## config.mk

```make
export PLATFORM = asap7
export DESIGN_NAME = csr_file
export DESIGN_NICKNAME = d
export VERILOG_FILES = /design/src/rtl/csr_pkg.sv /design/src/rtl/csr_counter.sv /design/src/rtl/csr_file.sv
export SDC_FILE = /design/constraint.sdc
export NUM_CORES = 1
export LEC_CHECK = 0
export BUFFER_PORTS_ARGS = -buffer_cell BUFx2_ASAP7_75t_R
export CAP_MARGIN = 10
export CORE_UTILIZATION = 40
export CORNER = BC
export DETAILED_ROUTE_END_ITERATION = 8
export HOLD_SLACK_MARGIN = 6.0
export SETUP_SLACK_MARGIN = 15.0
export SLEW_MARGIN = 20
export SYNTH_ARGS = -nofsm -noshare
export SYNTH_HDL_FRONTEND = slang
export SYNTH_SLANG_ARGS = --single-unit
```

## constraint.sdc

```tcl
# times in ps, capacitances in fF
create_clock -name clk -period 300 [get_ports clk]
set_input_delay 15 -clock clk [delete_from_list [all_inputs] [get_ports clk]]
set_output_delay 15 -clock clk [all_outputs]
set_load 2 [all_outputs]
```

## src/rtl/csr_pkg.sv

```systemverilog
`default_nettype none
// ============================================================================
// Module      : csr_pkg
// Description : CSR address map, write-operation encoding and address helpers
//               shared by the CSR file and its testbench-facing top.
// Revision    : 1.0 - initial release
// ============================================================================
package csr_pkg;

    localparam logic [11:0] CSR_MSCRATCH     = 12'h340;
    localparam logic [11:0] CSR_SCRATCH_BASE = 12'h7C0;
    localparam logic [11:0] CSR_MCYCLE       = 12'hB00;
    localparam logic [11:0] CSR_MCYCLEH      = 12'hB80;
    localparam logic [11:0] CSR_MINSTRET     = 12'hB02;
    localparam logic [11:0] CSR_MINSTRETH    = 12'hB82;
    localparam logic [11:0] CSR_CYCLE        = 12'hC00;
    localparam logic [11:0] CSR_CYCLEH       = 12'hC80;
    localparam logic [11:0] CSR_INSTRET      = 12'hC02;
    localparam logic [11:0] CSR_INSTRETH     = 12'hC82;

    typedef enum logic [1:0] {
        CSR_NONE = 2'b00,
        CSR_RW   = 2'b01,
        CSR_RS   = 2'b10,
        CSR_RC   = 2'b11
    } csr_op_e;

    // Addresses with [11:10] == 2'b11 are read-only by architecture
    function automatic logic csr_is_ro(input logic [11:0] addr);
        return addr[11:10] == 2'b11;
    endfunction

    // Map the user-level read-only counter shadows onto the machine counters
    function automatic logic [11:0] csr_shadow_alias(input logic [11:0] addr);
        logic [11:0] v;
        v = addr;
        if ((addr == CSR_CYCLE) || (addr == CSR_CYCLEH) ||
            (addr == CSR_INSTRET) || (addr == CSR_INSTRETH)) begin
            v = addr ^ 12'h700;
        end
        return v;
    endfunction

endpackage
`default_nettype wire

```

## src/rtl/csr_counter.sv

```systemverilog
`default_nettype none
// ============================================================================
// Module      : csr_counter
// Description : CNT_W-bit free-running counter with increment enable and
//               independent low/high half write ports. A write to either
//               half suppresses the increment for that cycle.
// Revision    : 1.0 - initial release
// ============================================================================
module csr_counter #(
    parameter int XLEN  = 32,
    parameter int CNT_W = 64
) (
    input  logic             clk,
    input  logic             rst,
    input  logic             inc_en,
    input  logic             wr_lo,
    input  logic             wr_hi,
    input  logic [XLEN-1:0]  wr_data,
    output logic [CNT_W-1:0] count
);

    logic [CNT_W-1:0] r_count;

    // Half writes take priority over counting; the high half keeps only its own width
    always_ff @(posedge clk) begin
        if (rst) begin
            r_count <= '0;
        end else if (wr_lo || wr_hi) begin
            if (wr_lo) begin
                r_count[XLEN-1:0] <= wr_data;
            end
            if (wr_hi) begin
                r_count[CNT_W-1:XLEN] <= wr_data[CNT_W-XLEN-1:0];
            end
        end else if (inc_en) begin
            r_count <= r_count + CNT_W'(1);
        end
    end

    assign count = r_count;

endmodule
`default_nettype wire

```

## src/rtl/csr_file.sv

```systemverilog
`default_nettype none
// ============================================================================
// Module      : csr_file
// Description : Machine-mode CSR file: mscratch, custom scratch bank, mcycle
//               and minstret with read-only shadows. Combinational read with
//               same-cycle bypass of the value being written.
// Revision    : 1.0 - initial release
// ============================================================================
module csr_file
    import csr_pkg::*;
#(
    parameter int XLEN      = 32,
    parameter int N_SCRATCH = 4,
    parameter int CNT_W     = 64
) (
    input  logic            clk,
    input  logic            rst,
    input  logic [11:0]     rd_addr,
    output logic [XLEN-1:0] rd_data,
    output logic            rd_illegal,
    input  logic            we,
    input  logic [11:0]     wr_addr,
    input  logic [1:0]      wr_op,
    input  logic [XLEN-1:0] wr_data,
    output logic            wr_illegal,
    input  logic            retire
);

    // Bits of an XLEN word that survive in a counter high half
    localparam logic [XLEN-1:0] C_HI_MASK = {XLEN{1'b1}} >> (2*XLEN - CNT_W);

    logic [XLEN-1:0]  r_mscratch;
    logic [XLEN-1:0]  r_scratch [N_SCRATCH];
    logic [CNT_W-1:0] w_mcycle;
    logic [CNT_W-1:0] w_minstret;

    logic             w_op_active;
    logic             w_wr_impl;
    logic             w_wr_eff;
    logic             w_wr_scratch;
    logic             w_wr_hi;
    logic [XLEN-1:0]  w_wr_old;
    logic [XLEN-1:0]  w_wr_new;
    logic [XLEN-1:0]  w_wr_new_vis;
    logic             w_rd_impl;
    logic             w_rd_bypass;

    function automatic logic is_scratch(input logic [11:0] a);
        return (a[11:4] == CSR_SCRATCH_BASE[11:4]) && ({1'b0, a[3:0]} < 5'(N_SCRATCH));
    endfunction

    function automatic logic is_impl(input logic [11:0] a);
        logic [11:0] m;
        m = csr_shadow_alias(a);
        return (m == CSR_MSCRATCH) || (m == CSR_MCYCLE) || (m == CSR_MCYCLEH) ||
               (m == CSR_MINSTRET) || (m == CSR_MINSTRETH) || is_scratch(a);
    endfunction

    // Current register contents at an address (0 if unimplemented)
    function automatic logic [XLEN-1:0] csr_read(input logic [11:0] a);
        logic [XLEN-1:0] v;
        v = '0;
        case (csr_shadow_alias(a))
            CSR_MSCRATCH:  v = r_mscratch;
            CSR_MCYCLE:    v = w_mcycle[XLEN-1:0];
            CSR_MCYCLEH:   v = XLEN'(w_mcycle[CNT_W-1:XLEN]);
            CSR_MINSTRET:  v = w_minstret[XLEN-1:0];
            CSR_MINSTRETH: v = XLEN'(w_minstret[CNT_W-1:XLEN]);
            default: begin
                if (is_scratch(a)) begin
                    for (int i = 0; i < N_SCRATCH; i++) begin
                        if (a[3:0] == 4'(i)) v = r_scratch[i];
                    end
                end
            end
        endcase
        return v;
    endfunction

    assign w_op_active  = we && (wr_op != CSR_NONE);
    assign w_wr_impl    = is_impl(wr_addr);
    assign w_wr_eff     = w_op_active && w_wr_impl && !csr_is_ro(wr_addr);
    assign wr_illegal   = w_op_active && (!w_wr_impl || csr_is_ro(wr_addr));
    assign w_wr_scratch = is_scratch(wr_addr);
    assign w_wr_hi      = (wr_addr == CSR_MCYCLEH) || (wr_addr == CSR_MINSTRETH);
    assign w_wr_old     = csr_read(wr_addr);

    // Read-modify-write value for the addressed register
    always_comb begin
        w_wr_new = w_wr_old;
        case (csr_op_e'(wr_op))
            CSR_RW:  w_wr_new = wr_data;
            CSR_RS:  w_wr_new = w_wr_old | wr_data;
            CSR_RC:  w_wr_new = w_wr_old & ~wr_data;
            default: w_wr_new = w_wr_old;
        endcase
    end

    // Bypassed value as it will read after commit (high halves truncated)
    assign w_wr_new_vis = w_wr_hi ? (w_wr_new & C_HI_MASK) : w_wr_new;

    assign w_rd_impl   = is_impl(rd_addr);
    assign w_rd_bypass = w_wr_eff && (csr_shadow_alias(rd_addr) == wr_addr);
    assign rd_illegal  = !w_rd_impl;
    assign rd_data     = !w_rd_impl  ? '0 :
                         w_rd_bypass ? w_wr_new_vis : csr_read(rd_addr);

    // mscratch update
    always_ff @(posedge clk) begin
        if (rst) begin
            r_mscratch <= '0;
        end else if (w_wr_eff && (wr_addr == CSR_MSCRATCH)) begin
            r_mscratch <= w_wr_new;
        end
    end

    // Scratch bank: entry chosen by wr_addr[3:0] once the range compare hits
    always_ff @(posedge clk) begin
        if (rst) begin
            for (int i = 0; i < N_SCRATCH; i++) r_scratch[i] <= '0;
        end else if (w_wr_eff && w_wr_scratch) begin
            for (int i = 0; i < N_SCRATCH; i++) begin
                if (wr_addr[3:0] == 4'(i)) r_scratch[i] <= w_wr_new;
            end
        end
    end

    csr_counter #(
        .XLEN  (XLEN),
        .CNT_W (CNT_W)
    ) u_mcycle (
        .clk     (clk),
        .rst     (rst),
        .inc_en  (1'b1),
        .wr_lo   (w_wr_eff && (wr_addr == CSR_MCYCLE)),
        .wr_hi   (w_wr_eff && (wr_addr == CSR_MCYCLEH)),
        .wr_data (w_wr_new),
        .count   (w_mcycle)
    );

    csr_counter #(
        .XLEN  (XLEN),
        .CNT_W (CNT_W)
    ) u_minstret (
        .clk     (clk),
        .rst     (rst),
        .inc_en  (retire),
        .wr_lo   (w_wr_eff && (wr_addr == CSR_MINSTRET)),
        .wr_hi   (w_wr_eff && (wr_addr == CSR_MINSTRETH)),
        .wr_data (w_wr_new),
        .count   (w_minstret)
    );

endmodule
`default_nettype wire

```

==> impl_results.md, run 1 <==
* Hold path startpoint: wr_data[3]
* FP Rows at 102
* Synth Instances at 2,397
* Mapped cell area at 306 µm²
* CP required at 285 ps
* Drt pass-1 iters at 6
* Placement Setup Slack at 0.567 ps
* Worst Skew at 8.57 ps
* Worst r2r path cells at 9
* Yosys reg bits at 288
* Util after Layout at 46.7%
* # Max-Cap Violations at 0
* Sequential element share of the synthesized area at 27.5%
* Relative slew slack at 53.1%
* Avg Cell Area, Syn at 0.128 µm²
* Critical Path Sink Type: primary output
* Max VDD drop at 4830 µV
* Synth warnings at 1
* CP max FO at 35
* # port buffers at 95
* Final HPWL DP at 8.78 mm
* Clock latency on the worst-skew pair at 72 ps
* Final cycle utilization of the critical path at 98.4%
* Final setup viols at 0
* Outcome: finished, final reports clean
* Dpl cells at 2,821
* Root buffer cell: BUFx8
* Static Leak at 266 nW
* Vias in the first global route at 24,457
* First-pass GRT wire length at 16.3 mm
* CP cell instances: BUFx2, BUFx6f, NOR2x1, OA222x2, OA211x2, AO22x1, AOI21x1, BUFx2
* Setup crit start kind: primary input
* Critical path type: in -> out
* DRC viols at 0
* Initial core utilization at 40.2%
* Area Growth Syn to Fin at 16.1%
* 1st-iter DRT viols at 820
* Synthesized Nets at 2,459
* Hold Crit Class: in -> reg
* Via-to-Cell Ratio at 9.78
* Die H at 29.6 µm
* PnR worst setup slack at 4.95 ps
* Fillers at 3,789
* CORE AREA at 760 µm²
* Main synth FF type: DFFHQNx1
* Top-level port count at 96
* Most frequent CP cell: BUFx2
* H-tree level count at 1
* Global route overflow at 0
* Via count at 29,025
* PD cells at 9100 mW/mm²
* Routed WL per cell at 3.99 µm
* FF-to-FF Start: u_minstret.count[25]
* CTS Sinks at 288
* Synth area leaders: DFFHQNx1 (27%), OAI22x1 (6.8%), BUFx2 (5.9%)
* Total routed wirelength at 11.8 mm
* Distinct cells, synth at 44
* Clock-pin slew on the worst setup and hold paths at 24 ps
* RSZ-0062 raised after global routing: true
* Tmin final at 295 ps
* Slew @ Worst Pin at 150 ps
* Diodes inserted at 0
* Commonest cells post-synth: DFFHQNx1 (288), BUFx2 (246), OAI22x1 (143)
* Hold endpoint: u_minstret.count[3]
* Non-filler cells, final at 2,967
* Final max-slew violation count at 0
* Hold path depth at 5
* Yosys top cell by area: DFFHQNx1
* Nets at 2,761
* Die X at 29.6 µm
* Crit-path max cell delay at 58 ps
* Maximum clock rate at 3390 MHz
* Placer Congestion at 0.671
* CTS tree: done
* Reg2reg setup slack at 9 ps
* Max Root-Sink Buffers at 3
* CP max stage cell: NOR2x1
* RR Endpoint: u_minstret.count[57]
* Asr flop ratio synth at 0%
* Hold Vio Cnt, Final at 0
* WP data arrival at 280 ps
* Count leader, synth: DFFHQNx1
* Largest net degree at the start of global routing at 50
* Share of cells above drive strength 1 at 47.1%
* Total global-route track usage at 15.3%
* Yosys top cell area share at 27.5%
* Post-route ant nets at 0
* Die ar. at 879 µm²
* CTS buffer count at 18
## cell families after synthesis
logic type      after synthesis  synth area share, %
compound gates              949                 39.8
xor+xnor                     49                 2.57
buf+inv                     389                 8.26
flops                       288                 27.5
simple gates                722                 21.9
## routing by layer
metal / GRT usage (%) / routed length, µm / up-vias
M7: 0.0503 / 4 / -
M6: 0 / 3 / 2
M5: 4.57 / 551 / 4
M4: 3.94 / 1700 / 369
M3: 32.0 / 5860 / 2960
M2: 33.7 / 3720 / 15939
M1: - / - / 9751
## registers in the layout, summed over array words and instances, names as in the netlist
| register | cells |
|---|---|
| u_minstret.count | 64 |
| r_scratch | 128 |
| r_mscratch | 32 |
| u_mcycle.count | 64 |
## how the worst max path moves through the flow
stage,slack (ps),from,cells after the start,endpoint
3_5_place_dp,0.6,wr_addr[11],12,rd_data[27]
5_1_grt,1,r_scratch[0][8],9,rd_data[8]
6_report,5,wr_op[1],8,rd_data[0]
3_3_place_gp,1,wr_addr[11],12,rd_data[27]
4_1_cts,1,r_scratch[2][9],8,rd_data[9]
2_1_floorplan,-11,u_minstret.count[0],11,u_minstret.count[60]
## cell type report
type                            count  area, µm²  area share, %
Clock buffer                       24       6.63           1.87
Clock inverter                      8      0.758          0.214
Inverter                          125       5.48           1.54
Multi-Input combinational cell   1721        198           55.8
Sequential cell                   288       84.0           23.7
Tap cell                          256       7.46           2.10
Timing Repair Buffer              545       52.6           14.8
## metrics by stage
| step | area [µm²] | hold slack [ps] | power, mW | TNS (ps) |
|---|---|---|---|---|
| 4_1_cts | 348 | 6.39 | 3.20 | 0 |
| 5_1_grt | 355 | 9.06 | 3.27 | 0 |
| 3_3_place_gp | 334 | 36.9 | 2.00 | 0 |
| 6_report | 355 | 9.71 | 3.23 | 0 |
| 2_1_floorplan | 306 | 32.3 | 1.85 | -19.8 |
| 3_5_place_dp | 334 | 37.3 | 2.01 | 0 |
## critical path, delay by kind of cell
kind,cells,cell delay [ps]
AO/OA/AOI/OAI,4,119
AND/OR/NAND/NOR,1,58
buffers and inverters,3,57
## power by group
part	internal (mW)	switching, mW	total (mW)
Sequential	1.46	0.00860	1.46
Combinational	0.227	0.307	0.534
Clock	0.639	0.593	1.23
Total	2.32	0.909	3.23
## cell usage in the layout (no fill, tap or decap), types with 84 or more instances in the layout
cell	instances
OAI22x1	143
AO21x1	128
OR3x1	123
BUFx3	376
DFFHQNx1	284
AND2x2	91
OA21x2	119
NAND2x1	138
INVx1	124
OA211x2	132
OR2x2	84
## what timing repair did
item,4_1_cts,5_1_grt
pin swaps,31,59
gates resized for setup,34,63
endpoints found under the setup margin,39,64
cloned,1,2
hold endpoints to repair,29,0
setup buffers,47,48
hold buffers,16,0
No activity file was read; power rests on OpenSTA's default activity.
==> run 2, diff against run 1 <==
Settings changed: CTS_BUF_LIST from default to BUFx16f_ASAP7_75t_R.
Clock period 300 ps to 338 ps, I/O delays scaled along.
==> run 2 against run 1 <==
Flip-flop and latch count is the same; worst hold slack gained 5.2 ps; via count shrank 4.1%; critical endpoint is now rd_data[27]; highest routed layer is now M6.
==> impl_results.md, run 2 (same netlist as run 1, synthesis figures left out) <==
* NetSw at 799 µW
* Via count at 27,826
* Final sum of negative setup slack at 0 ps
* Total global-route track usage at 14.9%
* RSZ-0062 raised after global routing: true
* Vias in the first global route at 23,151
* Via-to-Cell Ratio at 10.2
* FF-to-FF Start: u_minstret.count[5]
* Max Root-Sink Buffers at 3
* Critical Path Sink Type: primary output
* Top reg by flops: r_scratch
* CP max stage cell: AO32x2
* Clock latency on the worst-skew pair at 62 ps
* Fillers at 3,710
* Max VDD drop at 5080 µV
* CORE AREA at 760 µm²
* Relative slew slack at 54.1%
* Nets at 2,527
* Global route overflow at 0
* CTS Sinks at 288
* Final HPWL DP at 8.56 mm
* Hold path startpoint: retire
* Sequential standard cell area at 84.0 µm²
* Static Leak at 224 nW
* First-pass GRT wire length at 15.8 mm
* CP max FO at 15
* 1st-iter DRT viols at 762
* Max FFs per register at 128
* Tmin final at 322 ps
* Placer Congestion at 0.669
* # port buffers at 95
* Die ar. at 879 µm²
* Sequential share of power at 46.3%
* Critical path type: in -> out
* CTS tree: done
* Die H at 29.6 µm
* CP required at 321 ps
* Top-level port count at 96
* Final cycle utilization of the critical path at 95.2%
* Final max-slew violation count at 0
* Clock-pin slew on the worst setup and hold paths at 15 ps
* Int Pwr at 2.01 mW
* Multi-input logic area at 197 µm²
* Most common cell after layout, fill and taps aside: DFFHQNx1
* Clock Power Share at 39.0%
* DRC viols at 0
* Outcome: finished, final reports clean
* Final setup viols at 0
* Share of cells above drive strength 1 at 41.0%
* Maximum clock rate at 3110 MHz
* PD cells at 8550 mW/mm²
* Total routed wirelength at 11.4 mm
* H-tree level count at 1
* Largest net degree at the start of global routing at 56
* Critical Path Source: wr_addr[10]
* Die X at 29.6 µm
* Routed WL per cell at 4.18 µm
* FP Rows at 102
* Commonest non-fill, non-tap cells in the layout: DFFHQNx1 (288), BUFx3 (182), OAI22x1 (143)
* Setup crit start kind: primary input
* CTS buffer count at 18
* # Max-Cap Violations at 0
* Sw frac at 28.5%
* Post-route ant nets at 0
* Combinational power share at 14.7%
* Area Growth Syn to Fin at 7.37%
* WP data arrival at 305 ps
* Hold Slack at 14.9 ps
* Slew @ Worst Pin at 147 ps
* CP cell instances: BUFx2, NAND2x1, OR3x2, AND2x2, BUFx3, OR4x1, BUFx3, OR2x2, AO32x2, AOI211x1, BUFx2
* Hold Vio Cnt, Final at 0
* Hold Crit Class: in -> reg
* Drt pass-1 iters at 5
* Worst Skew at 7.79 ps
* Diodes inserted at 0
* Initial core utilization at 40.2%
* Crit-path max cell delay at 41 ps
* Root buffer cell: BUFx16f
[run 2: cell count changes in the layout (fill, tap and decap cells not counted), moves of 5 or more]
cell     previous run  this run
BUFx3             376       182
BUFx6f             81        22
BUFx2              81       108
OR3x1             123       133
OR3x2              13         3
BUFx12f             8         0
AO21x1            128       135
AO21x2              7         0
INVx2               1         6
OR2x2              84        89
OR2x6               5         0
[run 2: layout make-up]
| cell class | count | share of cell area (%) |
|---|---|---|
| well taps | 256 | 2.27 |
| clock buffers | 20 | 1.95 |
| repair buffers | 312 | 8.23 |
| inverters | 125 | 1.67 |
| flip-flops and latches | 288 | 25.6 |
| multi-input cells | 1720 | 59.9 |
| clock inverters | 12 | 0.391 |
[run 2: critical path, delay by kind of cell]
kind,cells,cell delay (ps)
AOI/OAI and AO/OA,2,63
buffers and inverters,4,86
and+or+nand+nor,5,122
[run 2: power groups by stage]
stage | Clock, mW | Combinational (mW) | Sequential [mW]
2_1_floorplan | 0 | 0.297 | 1.35
3_3_place_gp | 0 | 0.398 | 1.34
3_5_place_dp | 0 | 0.400 | 1.34
4_1_cts | 1.09 | 0.404 | 1.30
5_1_grt | 1.13 | 0.419 | 1.30
6_report | 1.10 | 0.412 | 1.30
[run 2: final timing paths]
path / endpoint / slack (ps) / cells past startpoint
worst max-delay path: rd_data[27] / 16 / 11
worst min-delay path: u_minstret.count[42] / 15 / 5
worst max register to register: u_minstret.count[43] / 17 / 9
worst min register to register: r_scratch[0][1] / 37 / 1
[run 2: metal layers]
metal,share of wire [%],wire length [µm],track usage (%)
M5,4.9,562,4.50
M4,14,1600,4.25
M6,0.026,3,0
M2,33,3710,32.9
M3,49,5540,30.7
M7,0,0,0
[run 2: timing repair]
action | in CTS | in global routing
setup endpoints to repair | 0 | 5
hold buffers | 13 | 0
setup buffers | 0 | 3
hold endpoints to repair | 24 | 0
resized for setup | 0 | 4
[run 2: through the flow]
| step | area [µm²] | total power [mW] | setup WS, ps | std cells | utilization (%) |
|---|---|---|---|---|---|
| floorplan | 306 | 1.64 | 23.9 | 2397 | - |
| global placement | 319 | 1.74 | 20.5 | 2685 | 42.0 |
| detailed placement | 319 | 1.74 | 17.6 | 2685 | 42.0 |
| CTS | 328 | 2.80 | 18.2 | 2730 | 43.1 |
| global route | 328 | 2.84 | 13.3 | 2733 | 43.2 |
| finish | 328 | 2.81 | 16.1 | 2733 | 43.2 |
